File: config.mk
export PLATFORM = asap7
export DESIGN_NAME = pixel_frame_controller_flat
export DESIGN_NICKNAME = d
export VERILOG_FILES = /design/src/rtl/pixel_pkg.sv /design/src/rtl/pixel_frame_controller_if.sv /design/src/rtl/cycle_timer.sv /design/src/rtl/pixel_frame_controller.sv /design/src/flat_wrapper.sv
export SDC_FILE = /design/constraint.sdc
export NUM_CORES = 1
export LEC_CHECK = 0
export CAP_MARGIN = 15
export CORE_MARGIN = 1
export CORE_UTILIZATION = 55
export CORNER = TC
export DETAILED_ROUTE_END_ITERATION = 7
export DONT_BUFFER_PORTS = 1
export GPL_TIMING_DRIVEN = 0
export PLACE_DENSITY_LB_ADDON = 0.25
export SLEW_MARGIN = 0
export SYNTH_ARGS = -nofsm -noshare
export SYNTH_HDL_FRONTEND = slang
export SYNTH_HIERARCHICAL = 1
export SYNTH_MINIMUM_KEEP_SIZE = 0
export SYNTH_SLANG_ARGS = --single-unit
File: constraint.sdc
# times in ps, capacitances in fF
create_clock -name clk -period 1000 [get_ports clk]
set_input_delay 200 -clock clk [delete_from_list [all_inputs] [get_ports clk]]
set_output_delay 200 -clock clk [all_outputs]
set_load 5 [all_outputs]
File: src/rtl/pixel_pkg.sv
// Shared types and constants for the pixel frame sequencer.
package pixel_pkg;

  localparam int unsigned PIXEL_BITS = 8;
  localparam int unsigned TIMER_BITS = 16;

  // Default frame timing, in clock cycles.
  localparam int unsigned DEF_ERASE_CYCLES  = 4;
  localparam int unsigned DEF_SETTLE_CYCLES = 2;
  localparam int unsigned DEF_CONV_TIMEOUT  = 300;

  typedef enum logic [2:0] {
    StIdle,
    StErase,
    StExpose,
    StAdcRst,
    StConvert,
    StSettle,
    StOutput
  } frame_state_t;

  // A zero exposure request still exposes for one cycle.
  function automatic logic [TIMER_BITS-1:0] clamp_exp(input logic [TIMER_BITS-1:0] t);
    return (t == '0) ? TIMER_BITS'(1) : t;
  endfunction

endpackage

File: src/rtl/pixel_frame_controller_if.sv
// Camera-control, pixel-array and ADC signals of the frame sequencer.
interface pixel_frame_controller_if #(
  parameter int unsigned NUM_ROWS = 2,
  parameter int unsigned NUM_COLS = 2
);
  import pixel_pkg::*;

  localparam int unsigned ROW_IDX_W = (NUM_ROWS > 1) ? $clog2(NUM_ROWS) : 1;

  logic                           start;
  logic                           abort;
  logic [TIMER_BITS-1:0]          exp_time;
  logic                           adc_finished;
  logic                           adc_enable;
  logic                           adc_reset;
  logic                           erase;
  logic                           expose;
  logic [NUM_ROWS-1:0]            row_sel;
  logic [NUM_COLS*PIXEL_BITS-1:0] pixel_data;
  logic [NUM_COLS*PIXEL_BITS-1:0] data_out;
  logic                           data_valid;
  logic                           data_ready;
  logic [ROW_IDX_W-1:0]           row_idx;
  logic                           busy;
  logic                           frame_done;
  logic                           conv_error;

  // Sequencer side.
  modport master (
    input  start, abort, exp_time, adc_finished, pixel_data, data_ready,
    output adc_enable, adc_reset, erase, expose, row_sel, data_out, data_valid, row_idx,
           busy, frame_done, conv_error
  );

  // Camera control / array / ADC side.
  modport slave (
    output start, abort, exp_time, adc_finished, pixel_data, data_ready,
    input  adc_enable, adc_reset, erase, expose, row_sel, data_out, data_valid, row_idx,
           busy, frame_done, conv_error
  );

endinterface

File: src/rtl/cycle_timer.sv
// Loadable down-counter; done marks the last cycle of the loaded interval.
module cycle_timer #(
  parameter int unsigned WIDTH = 16
) (
  input  logic             clk,
  input  logic             reset,
  input  logic             load,
  input  logic [WIDTH-1:0] load_val,
  output logic             done
);

  logic [WIDTH-1:0] count_q;

  // Load wins; otherwise count down and rest at zero.
  always_ff @(posedge clk or posedge reset) begin
    if (reset) begin
      count_q <= '0;
    end else if (load) begin
      count_q <= load_val;
    end else if (count_q != '0) begin
      count_q <= count_q - WIDTH'(1);
    end
  end

  assign done = (count_q == WIDTH'(1));

endmodule

File: src/rtl/pixel_frame_controller.sv
// Frame sequencer: erase, expose, ramp ADC conversion, then row-by-row readout.
module pixel_frame_controller
  import pixel_pkg::*;
#(
  parameter int unsigned NUM_ROWS      = 2,
  parameter int unsigned NUM_COLS      = 2,
  parameter int unsigned ERASE_CYCLES  = DEF_ERASE_CYCLES,
  parameter int unsigned SETTLE_CYCLES = DEF_SETTLE_CYCLES,
  parameter int unsigned CONV_TIMEOUT  = DEF_CONV_TIMEOUT
) (
  input logic                      clk,
  input logic                      reset,
  pixel_frame_controller_if.master bus
);

  localparam int unsigned ROW_W  = (NUM_ROWS > 1) ? $clog2(NUM_ROWS) : 1;
  localparam int unsigned DATA_W = NUM_COLS * PIXEL_BITS;

  localparam logic [ROW_W-1:0]      LAST_ROW    = ROW_W'(NUM_ROWS - 1);
  localparam logic [TIMER_BITS-1:0] ERASE_LOAD  = TIMER_BITS'(ERASE_CYCLES);
  localparam logic [TIMER_BITS-1:0] SETTLE_LOAD = TIMER_BITS'(SETTLE_CYCLES);
  localparam logic [TIMER_BITS-1:0] CONV_LOAD   = TIMER_BITS'(CONV_TIMEOUT);

  frame_state_t          state_q;
  logic [TIMER_BITS-1:0] exp_q;
  logic [ROW_W-1:0]      row_q;
  logic [NUM_ROWS-1:0]   row_sel_q;
  logic [DATA_W-1:0]     data_q;
  logic [ROW_W-1:0]      row_idx_q;
  logic erase_q, expose_q, adc_reset_q, adc_enable_q;
  logic data_valid_q, frame_done_q, conv_error_q;

  logic                  timer_load;
  logic [TIMER_BITS-1:0] timer_val;
  logic                  timer_done;
  logic                  last_row;

  assign last_row = (row_q == LAST_ROW);

  // One shared timer: load it on every edge that enters a timed interval.
  always_comb begin
    timer_load = 1'b0;
    timer_val  = '0;
    unique case (state_q)
      StIdle: begin
        if (bus.start && !frame_done_q) begin
          timer_load = 1'b1;
          timer_val  = ERASE_LOAD;
        end
      end
      StErase: begin
        if (timer_done) begin
          timer_load = 1'b1;
          timer_val  = exp_q;
        end
      end
      StAdcRst: begin
        timer_load = 1'b1;
        timer_val  = CONV_LOAD;
      end
      StConvert: begin
        if (bus.adc_finished) begin
          timer_load = 1'b1;
          timer_val  = SETTLE_LOAD;
        end
      end
      StOutput: begin
        if (data_valid_q && bus.data_ready && !last_row) begin
          timer_load = 1'b1;
          timer_val  = SETTLE_LOAD;
        end
      end
      default: ;
    endcase
  end

  cycle_timer #(
    .WIDTH (TIMER_BITS)
  ) u_timer (
    .clk      (clk),
    .reset    (reset),
    .load     (timer_load),
    .load_val (timer_val),
    .done     (timer_done)
  );

  // Frame state machine with registered outputs; abort overrides all but IDLE.
  always_ff @(posedge clk or posedge reset) begin
    if (reset) begin
      state_q      <= StIdle;
      exp_q        <= '0;
      row_q        <= '0;
      row_sel_q    <= '0;
      data_q       <= '0;
      row_idx_q    <= '0;
      erase_q      <= 1'b0;
      expose_q     <= 1'b0;
      adc_reset_q  <= 1'b0;
      adc_enable_q <= 1'b0;
      data_valid_q <= 1'b0;
      frame_done_q <= 1'b0;
      conv_error_q <= 1'b0;
    end else begin
      frame_done_q <= 1'b0;
      if (bus.abort && (state_q != StIdle)) begin
        state_q      <= StIdle;
        row_q        <= '0;
        row_sel_q    <= '0;
        erase_q      <= 1'b0;
        expose_q     <= 1'b0;
        adc_reset_q  <= 1'b0;
        adc_enable_q <= 1'b0;
        data_valid_q <= 1'b0;
      end else begin
        unique case (state_q)
          StIdle: begin
            // Ignore start during the frame_done cycle.
            if (bus.start && !frame_done_q) begin
              exp_q        <= clamp_exp(bus.exp_time);
              conv_error_q <= 1'b0;
              erase_q      <= 1'b1;
              state_q      <= StErase;
            end
          end
          StErase: begin
            if (timer_done) begin
              erase_q  <= 1'b0;
              expose_q <= 1'b1;
              state_q  <= StExpose;
            end
          end
          StExpose: begin
            if (timer_done) begin
              expose_q    <= 1'b0;
              adc_reset_q <= 1'b1;
              state_q     <= StAdcRst;
            end
          end
          StAdcRst: begin
            adc_reset_q  <= 1'b0;
            adc_enable_q <= 1'b1;
            state_q      <= StConvert;
          end
          StConvert: begin
            if (bus.adc_finished) begin
              adc_enable_q <= 1'b0;
              row_q        <= '0;
              row_sel_q    <= NUM_ROWS'(1);
              state_q      <= StSettle;
            end else if (timer_done) begin
              adc_enable_q <= 1'b0;
              conv_error_q <= 1'b1;
              state_q      <= StIdle;
            end
          end
          StSettle: begin
            if (timer_done) begin
              data_q       <= bus.pixel_data;
              row_idx_q    <= row_q;
              data_valid_q <= 1'b1;
              state_q      <= StOutput;
            end
          end
          StOutput: begin
            if (data_valid_q && bus.data_ready) begin
              data_valid_q <= 1'b0;
              if (last_row) begin
                row_q        <= '0;
                row_sel_q    <= '0;
                frame_done_q <= 1'b1;
                state_q      <= StIdle;
              end else begin
                row_q     <= row_q + ROW_W'(1);
                row_sel_q <= row_sel_q << 1;
                state_q   <= StSettle;
              end
            end
          end
          default: state_q <= StIdle;
        endcase
      end
    end
  end

  assign bus.adc_enable = adc_enable_q;
  assign bus.adc_reset  = adc_reset_q;
  assign bus.erase      = erase_q;
  assign bus.expose     = expose_q;
  assign bus.row_sel    = row_sel_q;
  assign bus.data_out   = data_q;
  assign bus.data_valid = data_valid_q;
  assign bus.row_idx    = row_idx_q;
  assign bus.busy       = (state_q != StIdle);
  assign bus.frame_done = frame_done_q;
  assign bus.conv_error = conv_error_q;

endmodule

File: src/flat_wrapper.sv
// flat-port wrapper written by rule: the top's interface ports become plain ports
module pixel_frame_controller_flat import pixel_pkg::*;
#(
  parameter int unsigned NUM_ROWS      = 2,
  parameter int unsigned NUM_COLS      = 2,
  parameter int unsigned ERASE_CYCLES  = DEF_ERASE_CYCLES,
  parameter int unsigned SETTLE_CYCLES = DEF_SETTLE_CYCLES,
  parameter int unsigned CONV_TIMEOUT  = DEF_CONV_TIMEOUT
)
  (clk, reset, bus_start, bus_abort, bus_exp_time, bus_adc_finished, bus_pixel_data, bus_data_ready, bus_adc_enable, bus_adc_reset, bus_erase, bus_expose, bus_row_sel, bus_data_out, bus_data_valid, bus_row_idx, bus_busy, bus_frame_done, bus_conv_error);
  pixel_frame_controller_if #(.NUM_ROWS(NUM_ROWS), .NUM_COLS(NUM_COLS)) bus_i ();
  input logic clk;
  input logic reset;
  input wire logic [$bits(bus_i.start)-1:0] bus_start;
  input wire logic [$bits(bus_i.abort)-1:0] bus_abort;
  input wire logic [$bits(bus_i.exp_time)-1:0] bus_exp_time;
  input wire logic [$bits(bus_i.adc_finished)-1:0] bus_adc_finished;
  input wire logic [$bits(bus_i.pixel_data)-1:0] bus_pixel_data;
  input wire logic [$bits(bus_i.data_ready)-1:0] bus_data_ready;
  output wire logic [$bits(bus_i.adc_enable)-1:0] bus_adc_enable;
  output wire logic [$bits(bus_i.adc_reset)-1:0] bus_adc_reset;
  output wire logic [$bits(bus_i.erase)-1:0] bus_erase;
  output wire logic [$bits(bus_i.expose)-1:0] bus_expose;
  output wire logic [$bits(bus_i.row_sel)-1:0] bus_row_sel;
  output wire logic [$bits(bus_i.data_out)-1:0] bus_data_out;
  output wire logic [$bits(bus_i.data_valid)-1:0] bus_data_valid;
  output wire logic [$bits(bus_i.row_idx)-1:0] bus_row_idx;
  output wire logic [$bits(bus_i.busy)-1:0] bus_busy;
  output wire logic [$bits(bus_i.frame_done)-1:0] bus_frame_done;
  output wire logic [$bits(bus_i.conv_error)-1:0] bus_conv_error;
  assign bus_i.start = bus_start;
  assign bus_i.abort = bus_abort;
  assign bus_i.exp_time = bus_exp_time;
  assign bus_i.adc_finished = bus_adc_finished;
  assign bus_i.pixel_data = bus_pixel_data;
  assign bus_i.data_ready = bus_data_ready;
  assign bus_adc_enable = bus_i.adc_enable;
  assign bus_adc_reset = bus_i.adc_reset;
  assign bus_erase = bus_i.erase;
  assign bus_expose = bus_i.expose;
  assign bus_row_sel = bus_i.row_sel;
  assign bus_data_out = bus_i.data_out;
  assign bus_data_valid = bus_i.data_valid;
  assign bus_row_idx = bus_i.row_idx;
  assign bus_busy = bus_i.busy;
  assign bus_frame_done = bus_i.frame_done;
  assign bus_conv_error = bus_i.conv_error;
  pixel_frame_controller #(.NUM_ROWS(NUM_ROWS), .NUM_COLS(NUM_COLS), .ERASE_CYCLES(ERASE_CYCLES), .SETTLE_CYCLES(SETTLE_CYCLES), .CONV_TIMEOUT(CONV_TIMEOUT)) u_core (.clk(clk), .reset(reset), .bus(bus_i));
endmodule
### Yosys cells after proc, flatten, opt, wreduce, memory -nomap -nowiden

Cells that the tools add are included.

* output and inout bits: 27
* bits in registers: 62
* word-level logic and storage cells: 117
* input port bits: 38

* equal/unequal tests: 17
* add/subtract/negate cells: 2
* bitwise gates (word level): 1
* multiplexer cells: 55
* reduce and logical (&&, ||, !) cells: 28

Operator list (number)
* $pmux 16 s5: 1
* $mux 16: 4
* $mux 3: 10
* $mux 1: 24
* $pmux 3 s7: 1
* $reduce_bool 3->1: 7
* $reduce_and 3->1: 6
* $eq 16x1->1 const B: 1
* $logic_not 16->1: 1
* $reduce_bool 16->1: 1
* $sub 16x1->16 const B: 1
* $ne 3x1->1 const B: 5
* $pmux 1 s2: 7
* $mux 2: 6
* $eq 3x3->1 const B: 3
* $eq 3x2->1 const B: 2
* $reduce_and 6->1: 1
* $pmux 1 s5: 1
* $reduce_and 5->1: 1
* $logic_and 1x1->1: 4
* $ne 2x1->1 const B: 2
* $ne 4x2->1 const B: 1
* $pmux 2 s2: 1
* $reduce_and 2->1: 2
* other kinds (8): 10

### Logic depth before layout (Yosys ltp)

Gate-level depths: netlist of run 1.

* depth in word-level cells: 5
* mapped depth: 12
* depth with buffers taken out: 9

### Hierarchy

The synthesis of run 1 kept the hierarchy.

By module, submodules not included
* pixel_frame_controller: instances 1, cells each 261, sequential area each 17.438 um^2, area an instance 35.750 um^2
* cycle_timer: instances 1, cells each 97, sequential area each 6.065 um^2, area an instance 14.959 um^2

### Least setup slack after synthesis of run 1

Ideal clock, no wire load.

* path type: input-to-reg
* start: in bus_adc_finished
* end: reg u_core.u_timer.count_q[13]
* data required time: 981.2 ps
* setup slack: 571.1 ps
* cell stages on the path: 8
* data arrival time: 410.2 ps
* buffers on the path: 1
* setup time: 18.8 ps
* cells stage by stage: AND2x2 -> AO21x1 -> OA211x2 -> OR4x1 -> INVx1 -> BUFx2 -> OA21x2 -> OA21x2

* cells in the longest elaborated chain, start to end: 3
* elaborated cells between the ends (all ways): 4
* those cells by class: mux: 3; reduce/logical: 1

Ends and longest elaborated chain
* start: declaration: line flat_wrapper.sv:17 `input wire logic [$bits(bus_i.adc_finished)-1:0] bus_adc_finished;`
* $mux 1 (*): line pixel_frame_controller.sv:62 `if (bus.adc_finished) begin`
* $pmux 1 s5 (*): line pixel_frame_controller.sv:44 `unique case (state_q)`
* via u_core.timer_load: line pixel_frame_controller.sv:33 `logic timer_load;`
* $mux 16 / $reduce_bool 2->1 (equally long branches)
* end signal: assignment: line cycle_timer.sv:19 `count_q <= load_val;`
* end signal: assignment: line cycle_timer.sv:21 `count_q <= count_q - WIDTH'(1);`
* end: declaration: line cycle_timer.sv:12 `logic [WIDTH-1:0] count_q;`

The timed path passes the listed nets; every way through them passes the cells marked *.
A chain may end at the register's enable or synchronous reset.

### Final worst setup path of run 1

* start: reg u_core.u_timer.count_q[8]
* end: reg u_core.u_timer.count_q[10]

* cells in the longest elaborated chain, start to end: 4
* elaborated cells between the ends (all ways): 10
* those cells by class: add/sub: 1; eq/ne: 1; mux: 6; reduce/logical: 2

Ends and longest elaborated chain
* $eq 16x1->1: line cycle_timer.sv:25 `assign done = (count_q == WIDTH'(1));`
* via u_core.timer_done: line pixel_frame_controller.sv:35 `logic timer_done;`
* $mux 16: line pixel_frame_controller.sv:52 `if (timer_done) begin`
* $pmux 16 s5: line pixel_frame_controller.sv:44
* via u_core.timer_val[10]: line pixel_frame_controller.sv:34 `logic [TIMER_BITS-1:0] timer_val;`
* $mux 16: line cycle_timer.sv:18 `end else if (load) begin`

The timed path passes the listed nets, and every way through them passes these cells. The select of a mux whose other input is x is not followed.

==> results.toml, run 1 <==
[run_status]
status = "finished, final reports clean"

[timing]
slew-limit-headroom_pct = 58.3
setup-violations-final = 0
slew_viol_final = 0
hold_viol = 0
rsz0062_at_grt = "no"
period_share_pct = 43.8
skew_ps = 6.53
max_freq_ghz = 2.28
setup_ws_ps = 562
holdWs_ps = 55.0
worst_pin_slew_ps = 133
period_needed_ps = 438
finalSetupTns_ps = 0

[pwr]
clkPwrFrac_pct = 15.5
ir_worst_vdd_mv = 1.42
power_density_nw_per_um2 = 5460
power_mw = 0.315
power_frac_comb_pct = 46.5
power.leakage_nw = 39.2
seqPwrFrac_pct = 38.0
internal-power_mw = 0.185
swShare_pct = 41.1
p_switching_mw = 0.129

[cts]
root_buffer = "BUFx2"
numCtsBuffers = 9
cts_resized = 0
cts_sinks = 62
cts_setup_buffers = 0
hold_buffers = 0
clk_latency_ps = 64
tritoncts = "done"
clk_path_buf_depth = 2
path_clk_slew_ps = 39
htree_levels = 3

[critical_path]
arrival_ps = 490
r2r_start = "u_core/u_timer/count_q[8]"
startpoint = "u_core/u_timer/count_q[8]"
start_kind = "register"
rr_worst_depth = 12
r2r_end = "u_core/u_timer/count_q[10]"
rrSetupSlack_ps = 562
worstPathRequired_ps = 1053
cp-endpoint = "u_core/u_timer/count_q[10]"
cp-end-kind = "register"
crit_fanout = 10
path_class = "reg2reg"

[placement]
preCtsSetupSlack_ps = 561
place.port_buffers = 0
dp.cells = 489
hpwlAfterDp_um = 734
postPlaceCellArea_um2 = 55.7
finalWeightedCongestion = 0.557

[floorplan]
initial_utilization_pct = 56.1
die_area_um2 = 135
ios = 65
die_w_um = 11.6
std_cell_rows = 35
core_area_um2 = 90.3
chipHeight_um = 11.6

[drt]
final_antenna_net_count = 0
routed_wl_um = 934
drt_iter0_drc = 117
wl_per_cell_um = 1.85
drc_errors = 0
vias = 3451
via_per_inst = 6.83
first_pass_iters = 4

[cells_and_area]
areaGrowthSynthToFinish_pct = 13.6
fin_util_pct = 63.8
diodes = 0
finalInstanceArea_um2 = 57.6
drive_gt1_share_pct = 28.0
final_cell_mix = "DFFASRHQNx1 (62), TIEHIx1 (62), INVx1 (46)"
fin_cells = 505
fin_nets = 468

[job]
maxCapViolations = 0

[grt]
grt_start_max_net_pins = 35
grt_usage_pct = 8.85
grt_overflow = 0
grt_pass1_wl_um = 1550
grt_pass1_vias = 3250

[yosys]
synth_cells = 358
ys_warn_count = 34
synth_fa_ha_area_share_pct = 0
synth_cell_types = 36
yosysSeqAreaShare_pct = 46.3
synthFlopType = "DFFASRHQNx1"
synthSimpleGateAreaFrac_pct = 22.1
postSynthAreaPerCell_um2 = 0.142
ys_ff_latch = 62
synth_compound_area_share_pct = 20.2
synth_area_um2 = 50.7
async_flop_share_pct = 100
synth_comb_area_leader = "simple AND/OR/NAND/NOR gates"
synth_xor_area_share_pct = 3.88

[min_path]
hold_class = "reg2reg"
flip-flops by register name (all words and copies together), names as in the netlist, 2 cells and up:
register and count:
u_core/u_timer/count_q 16, u_core/exp_q 16, u_core/bus.data_out 16, u_core/bus.row_sel 2
u_core/state_q 3
layer usage:
metal  GRT usage (%)  wire [µm]  up-vias
M7                 0          0        -
M6                 0          0        0
M5              3.18         42        0
M4              3.90        119       46
M3              17.1        443      253
M2              19.6        330     1872
M1                 -          -     1280
Yosys cell counts, drive strengths merged, types with 2 or more instances:
master / count / area, µm²
AOI21: 7 / 0.816
AND3: 14 / 1.22
AO22: 8 / 1.08
NAND2: 39 / 3.47
XNOR2: 11 / 1.79
TIEHI: 2 / 0.0875
DFFASRHQN: 62 / 23.5
AND2: 13 / 1.14
OR2: 4 / 0.350
OAI21: 5 / 0.583
BUF: 20 / 1.62
NOR2: 15 / 1.31
OA211: 7 / 0.816
OR4: 6 / 0.612
OAI22: 2 / 0.292
NAND3: 2 / 0.321
INV: 48 / 2.11
AND5: 3 / 0.525
OR3: 7 / 0.612
OA21: 41 / 4.18
AO21: 23 / 2.03
AND4: 12 / 1.27
OR5: 3 / 0.350
critical path, stage by stage, from the launching register on:
cell and delay (ps):
DFFASRHQNx1 79, AND4x1 44, AND4x2 52, AND4x1 38, BUFx6f 22, INVx1 13
OR3x1 30, BUFx2 29, BUFx2 42, NOR2x1 15, AND2x2 21, AO21x1 15
OA21x2 21
worst min path at each step:
stage	from	to	depth (start not counted)	slack [ps]
after floorplan	u_core/bus.adc_enable	u_core/bus.adc_enable	1	55
after global placement	u_core/bus.adc_enable	u_core/bus.adc_enable	1	57
after detailed placement	u_core/bus.row_sel[1]	u_core/bus.row_sel[1]	1	58
after CTS	u_core/bus.row_sel[1]	u_core/bus.row_sel[1]	1	56
after global routing	u_core/bus.row_sel[1]	u_core/bus.row_sel[1]	1	57
final	u_core/bus.row_sel[1]	u_core/bus.row_sel[1]	1	55
kinds of logic (layout without fill, tap and decap cells):
logic type | count (synthesis) | in the layout
simple gates | 118 | 118
compound gates | 96 | 96
buf+inv | 68 | 85
flops | 62 | 62
xor+xnor | 12 | 12
other cells | 2 | 62
cell type report:
cell class	instances	area [µm²]
plain buffers	20	1.62
clock inverters	6	1.04
multi-input cells	226	23.4
repair buffers	1	0.321
fillers	483	32.7
flip-flops and latches	62	23.5
tie cells	62	2.71
inverters	48	2.13
clock buffers	10	0.860
well taps	70	2.04
power by group through the flow:
stage / clock, mW / sequential [mW] / combinational (mW)
4_1_cts: 0.0489 / 0.120 / 0.146
3_3_place_gp: 0 / 0.122 / 0.144
5_1_grt: 0.0514 / 0.121 / 0.153
2_1_floorplan: 0 / 0.119 / 0.133
3_5_place_dp: 0 / 0.122 / 0.146
6_report: 0.0487 / 0.120 / 0.146
Note: power is estimated with default switching activity, not from simulation.
==> inputs of run 2 (changes only) <==
ABC_AREA = 1   (was not set)
clock period = 410 ps   (was 1000 ps; I/O delays follow)
==> results.toml, run 2 <==
[run_status]
status = "finished, final reports clean"

[yosys]
yosys.area.top_type = "DFFASRHQNx1"
ys_warn_count = 34
synth_cells = 420
synth_top_area_share_pct = 41.6
synth_common_cells = "NOR2x1 (87), DFFASRHQNx1 (62), INVx1 (57)"
synthFlopType = "DFFASRHQNx1"
synth_area_um2 = 56.5
synth_cell_types = 35
async_flop_share_pct = 100
yosysSeqAreaShare_pct = 41.6
postSynthAreaPerCell_um2 = 0.135
ys_ff_latch = 62
yosysMostFrequentCell = "NOR2x1"
synth.area.top_cells = "DFFASRHQNx1 (42%), NOR2x1 (13%), NAND2x1 (6.8%), AO21x1 (5.0%), INVx1 (4.4%)"

[drt]
top_layer = "M5"
wl_m2_um = 375
wl_m3_um = 467
drt_iter0_drc = 69
routed_wl_um = 987
vias = 3670
final_antenna_net_count = 0
first_pass_iters = 4
drc_errors = 0
wl_per_cell_um = 1.72
via_per_inst = 6.38
wl_m4_um = 110

[grt]
grt_pass1_wl_um = 1630
grt_usage_pct = 8.49
grt_pass1_vias = 3511
grt_start_max_net_pins = 28
grt_overflow = 0

[cts]
numCtsBuffers = 9
root_buffer = "BUFx2"
clk_path_buf_depth = 2
path_clk_slew_ps = 33
hold_buffers = 0
tritoncts = "done"
htree_levels = 3
cts_sinks = 62
clk_latency_ps = 63

[critical_path]
r2r_end = "u_core/u_timer/count_q[8]"
cp-end-kind = "register"
worstPathRequired_ps = 452
r2r_start = "u_core/state_q[1]"
arrival_ps = 434
rr_worst_depth = 11
crit_chain = "BUFx6f > INVx1 > AND3x1 > INVx1 > NAND2x1 > NOR2x1 > NAND2x1 > BUFx2 > OR4x1 > NOR2x2 > AOI21x1"
start_kind = "register"
max_stage_delay_ps = 67
path_class = "reg2reg"
critPathSlowestCell = "DFFASRHQNx1"
rrSetupSlack_ps = 18
crit_fanout = 10

[placement]
postPlaceCellArea_um2 = 61.7
finalWeightedCongestion = 0.576
place.port_buffers = 0
hpwlAfterDp_um = 796

[floorplan]
chipHeight_um = 12.1
std_cell_rows = 37
core_area_um2 = 101
initial_utilization_pct = 56.0
ios = 65
die_area_um2 = 147
die_w_um = 12.1

[cells_and_area]
diodes = 0
fin_util_pct = 63.3
finalInstanceArea_um2 = 63.8
final_cell_mix = "NOR2x1 (85), DFFASRHQNx1 (62), TIEHIx1 (62)"
areaGrowthSynthToFinish_pct = 12.9
mostFrequentLayoutCell = "NOR2x1"
fill_cells = 540
fin_nets = 535
drive_gt1_share_pct = 18.6

[timing]
period_share_pct = 95.6
worst_pin_slew_ps = 136
skew_ps = 6.04
slew_viol_final = 0
period_needed_ps = 392
rsz0062_at_grt = "no"
holdWs_ps = 14.0
max_freq_ghz = 2.55
hold_viol = 0
finalSetupTns_ps = 0
slew-limit-headroom_pct = 57.5
setup-violations-final = 0

[job]
maxCapViolations = 0

[min_path]
hold_class = "in2async"

[pwr]
power_density_nw_per_um2 = 15100
power.leakage_nw = 44.5
ir_worst_vdd_mv = 5.20
[run 2: changes by cell type after synthesis, sizes merged, moves of 8 or more]
cell	before	now
AOI21	7	20
INV	48	60
NOR2	15	90
AO21	23	42
NAND2	39	52
XNOR2	11	3
OA21	41	3
AND4	12	0
OAI21	5	21
[run 2: repair_timing]
item,4_1_cts,5_1_grt
endpoints found under the setup margin,14,12
pin swaps,1,0
hold endpoints to repair,0,0
resized for setup,0,4
cloned,0,0
setup buffers,5,0
[run 2: metal layers]
layer	vias up	global-route usage, %
M7	-	0
M6	0	0
M5	0	3.06
M4	35	3.84
M3	197	16.4
M2	2029	18.7
M1	1409	-
[run 2: cell families (layout without fill, tap and decap cells)]
| kind of cell | count (synthesis) | in the layout | share of synthesized area (%) |
|---|---|---|---|
| DFF | 62 | 62 | 41.6 |
| and+or+nand+nor | 180 | 180 | 30.6 |
| xor gates and xnor gates | 7 | 7 | 1.99 |
| other | 2 | 62 | 0.155 |
| buffers and inverters | 75 | 96 | 7.76 |
| AOI/OAI and AO/OA | 94 | 94 | 17.9 |
[run 2: metrics by stage]
step           setup WS [ps]  cells  power, mW
2_1_floorplan           4.57    480      0.789
3_3_place_gp           -31.0    554      0.828
3_5_place_dp           -33.5    555      0.836
4_1_cts                0.703    575      0.964
5_1_grt                 2.82    575       1.00
6_report                18.0    575      0.964
[run 2: worst max-delay path, delay by kind of cell (launching register included)]
kind	cells	cell delay (ps)
flip-flops	1	67
buffers and inverters	4	124
AO/OA/AOI/OAI	1	18
AND/OR/NAND/NOR	6	156
[run 2: worst max-delay path by stage]
stage                                     from                         to  slack (ps)  depth (start not counted)
floorplan           u_core/u_timer/count_q[13]  u_core/u_timer/count_q[7]           5                         12
global placement    u_core/u_timer/count_q[13]  u_core/u_timer/count_q[7]         -31                         12
detailed placement  u_core/u_timer/count_q[13]  u_core/u_timer/count_q[7]         -33                         12
CTS                          u_core/state_q[1]  u_core/u_timer/count_q[7]         0.7                         11
global route         u_core/u_timer/count_q[7]  u_core/u_timer/count_q[7]           3                         12
finish                       u_core/state_q[1]  u_core/u_timer/count_q[8]          18                         11
[run 2: area by class of cell]
| cell class | instances | area, µm² | area share, % |
|---|---|---|---|
| multi-input combinational | 281 | 28.7 | 45.0 |
| sequential | 62 | 23.5 | 36.8 |
| tie | 62 | 2.71 | 4.25 |
| inverter | 60 | 2.70 | 4.22 |
| tap | 74 | 2.16 | 3.38 |
| buffer | 15 | 1.75 | 2.74 |
| clock buffer | 13 | 1.39 | 2.17 |
| timing repair buffer | 6 | 0.758 | 1.19 |
| clock inverter | 2 | 0.160 | 0.251 |
[run 2: power by group]
group          internal [mW]  switching (mW)
Combinational          0.203           0.324
Sequential             0.258          0.0560
Clock                 0.0585          0.0643
Total                  0.520           0.444
==> inputs of run 3 (changes only) <==
CORE_ASPECT_RATIO = 0.75   (was not set)
CORE_UTILIZATION = 63   (was 55)
CTS_CLUSTER_DIAMETER = 50   (was not set)
==> results.toml, run 3 (synthesis results as in run 2) <==
[run_status]
status = "finished, final reports clean"

[cts]
clk_latency_ps = 62
cts_sinks = 62
numCtsBuffers = 9
clk_path_buf_depth = 2
tritoncts = "done"
path_clk_slew_ps = 24
root_buffer = "BUFx4"
htree_levels = 3

[timing]
period_needed_ps = 390
max_freq_ghz = 2.56
slew_viol_final = 0
setup-violations-final = 0
period_share_pct = 95.2
skew_ps = 4.48
finalSetupTns_ps = 0
setup_ws_ps = 19.7
slew-limit-headroom_pct = 55.1
rsz0062_at_grt = "no"
hold_viol = 0
worst_pin_slew_ps = 144

[drt]
via_per_inst = 6.74
first_pass_iters = 3
wl_per_cell_um = 1.81
routed_wl_um = 1010
drc_errors = 0
drt_iter0_drc = 87
vias = 3772
final_antenna_net_count = 0

[pwr]
internal-power_mw = 0.514
ir_worst_vdd_mv = 6.24
clkPwrFrac_pct = 13.0
power_frac_comb_pct = 54.2
power.leakage_nw = 44.3
seqPwrFrac_pct = 32.8
p_switching_mw = 0.455
swShare_pct = 46.9
power_density_nw_per_um2 = 15300

[floorplan]
chipHeight_um = 10.2
ios = 65
die_w_um = 12.9
initial_utilization_pct = 64.0
std_cell_rows = 30
core_area_um2 = 88.4
die_area_um2 = 132

[placement]
finalWeightedCongestion = 0.567
hpwlAfterDp_um = 799
place.port_buffers = 0
postPlaceCellArea_um2 = 61.2
preCtsSetupSlack_ps = -34.9

[critical_path]
path_buf_inv = 3
critPathSlowestCell = "DFFASRHQNx1"
path_delay_family = "simple AND/OR/NAND/NOR gates"
path_class = "reg2reg"
start_kind = "register"
max_stage_delay_ps = 74
r2r_start = "u_core/u_timer/count_q[10]"
crit_chain = "NAND2x1 > NOR3x1 > NAND2x2 > NOR2x2 > NAND2x2 > INVx1 > NOR2x1 > NAND2x1 > INVx1 > BUFx4f > OAI21x1 > AOI22x1"
startpoint = "u_core/u_timer/count_q[10]"
worstPathRequired_ps = 451
crit_fanout = 10
arrival_ps = 432
cp-end-kind = "register"

[grt]
grt_usage_pct = 9.90
grt_pass1_vias = 3513
grt_pass1_wl_um = 1650
grt_start_max_net_pins = 26
grt_overflow = 0

[cells_and_area]
diodes = 0
fill_cells = 457
drive_gt1_share_pct = 18.6
finalInstanceArea_um2 = 63.3
final_cell_mix = "NOR2x1 (85), DFFASRHQNx1 (62), TIEHIx1 (62)"
mostFrequentLayoutCell = "NOR2x1"
areaGrowthSynthToFinish_pct = 12.0
fin_nets = 533
fin_util_pct = 71.6

[min_path]
hold_class = "in2async"

[job]
maxCapViolations = 0
==> run 3: cell types whose count changed in the layout (fill, tap and decap cells not counted), sizes merged <==
| cell | change |
|---|---|
| BUF | -4 |
| INV | +3 |
==> run 3: metal layers <==
layer  wire (µm)  vias to the layer above  part of all wire (%)  global-route usage (%)
M4           160                       41                    16                    5.20
M6             0                        0                     0                       0
M2           364                     2006                    36                    23.4
M5            34                        0                   3.4                    2.46
M3           455                      320                    45                    17.9
M7             0                        -                     0                       0
M1             -                     1405                     -                       -
==> run 3: repair_timing <==
| action | 4_1_cts | 5_1_grt |
|---|---|---|
| hold buffers | 0 | 0 |
| setup endpoints to repair | 13 | 8 |
| pin swaps | 1 | 0 |
| resized for setup | 1 | 4 |
| setup buffers | 2 | 1 |
| cloned | 0 | 0 |
==> run 3: through the flow <==
step	hold WS [ps]	total power, mW	instances
2_1_floorplan	56.4	0.789	480
3_3_place_gp	58.5	0.829	540
3_5_place_dp	58.6	0.837	541
4_1_cts	19.9	0.963	559
5_1_grt	16.9	1.00	560
6_report	20.3	0.970	560
==> run 3: layout make-up <==
class	instances	area [µm²]	share of cell area (%)
multi-input combinational	281	28.8	45.5
sequential	62	23.5	37.1
tie	62	2.71	4.28
inverter	60	2.70	4.26
buffer	15	1.75	2.76
tap	60	1.75	2.76
clock buffer	11	1.17	1.84
timing repair buffer	4	0.525	0.829
clock inverter	5	0.408	0.645
==> run 3: worst paths after layout <==
path,slack [ps],cells past startpoint,to
max,20,12,u_core/u_timer/count_q[7]
min,20,1,u_core/state_q[2]
max reg2reg,20,12,u_core/u_timer/count_q[7]
min reg2reg,57,1,u_core/bus.conv_error
max in group asynchronous,308,2,u_core/exp_q[14]
min in group clk,20,1,u_core/bus.data_out[8]
==> run 3: worst register-to-register path: cells and delay by family (launching register included) <==
kind	cells	stage delay [ps]
AO/OA/AOI/OAI	2	66
AND/OR/NAND/NOR	7	153
flip-flops	1	74
buffers and inverters	3	76
==> run 3: power groups by stage <==
stage / clock, mW / combinational, mW / sequential (mW)
floorplan: 0 / 0.472 / 0.317
global placement: 0 / 0.505 / 0.324
detailed placement: 0 / 0.513 / 0.324
CTS: 0.126 / 0.519 / 0.318
global route: 0.132 / 0.549 / 0.322
finish: 0.126 / 0.526 / 0.318
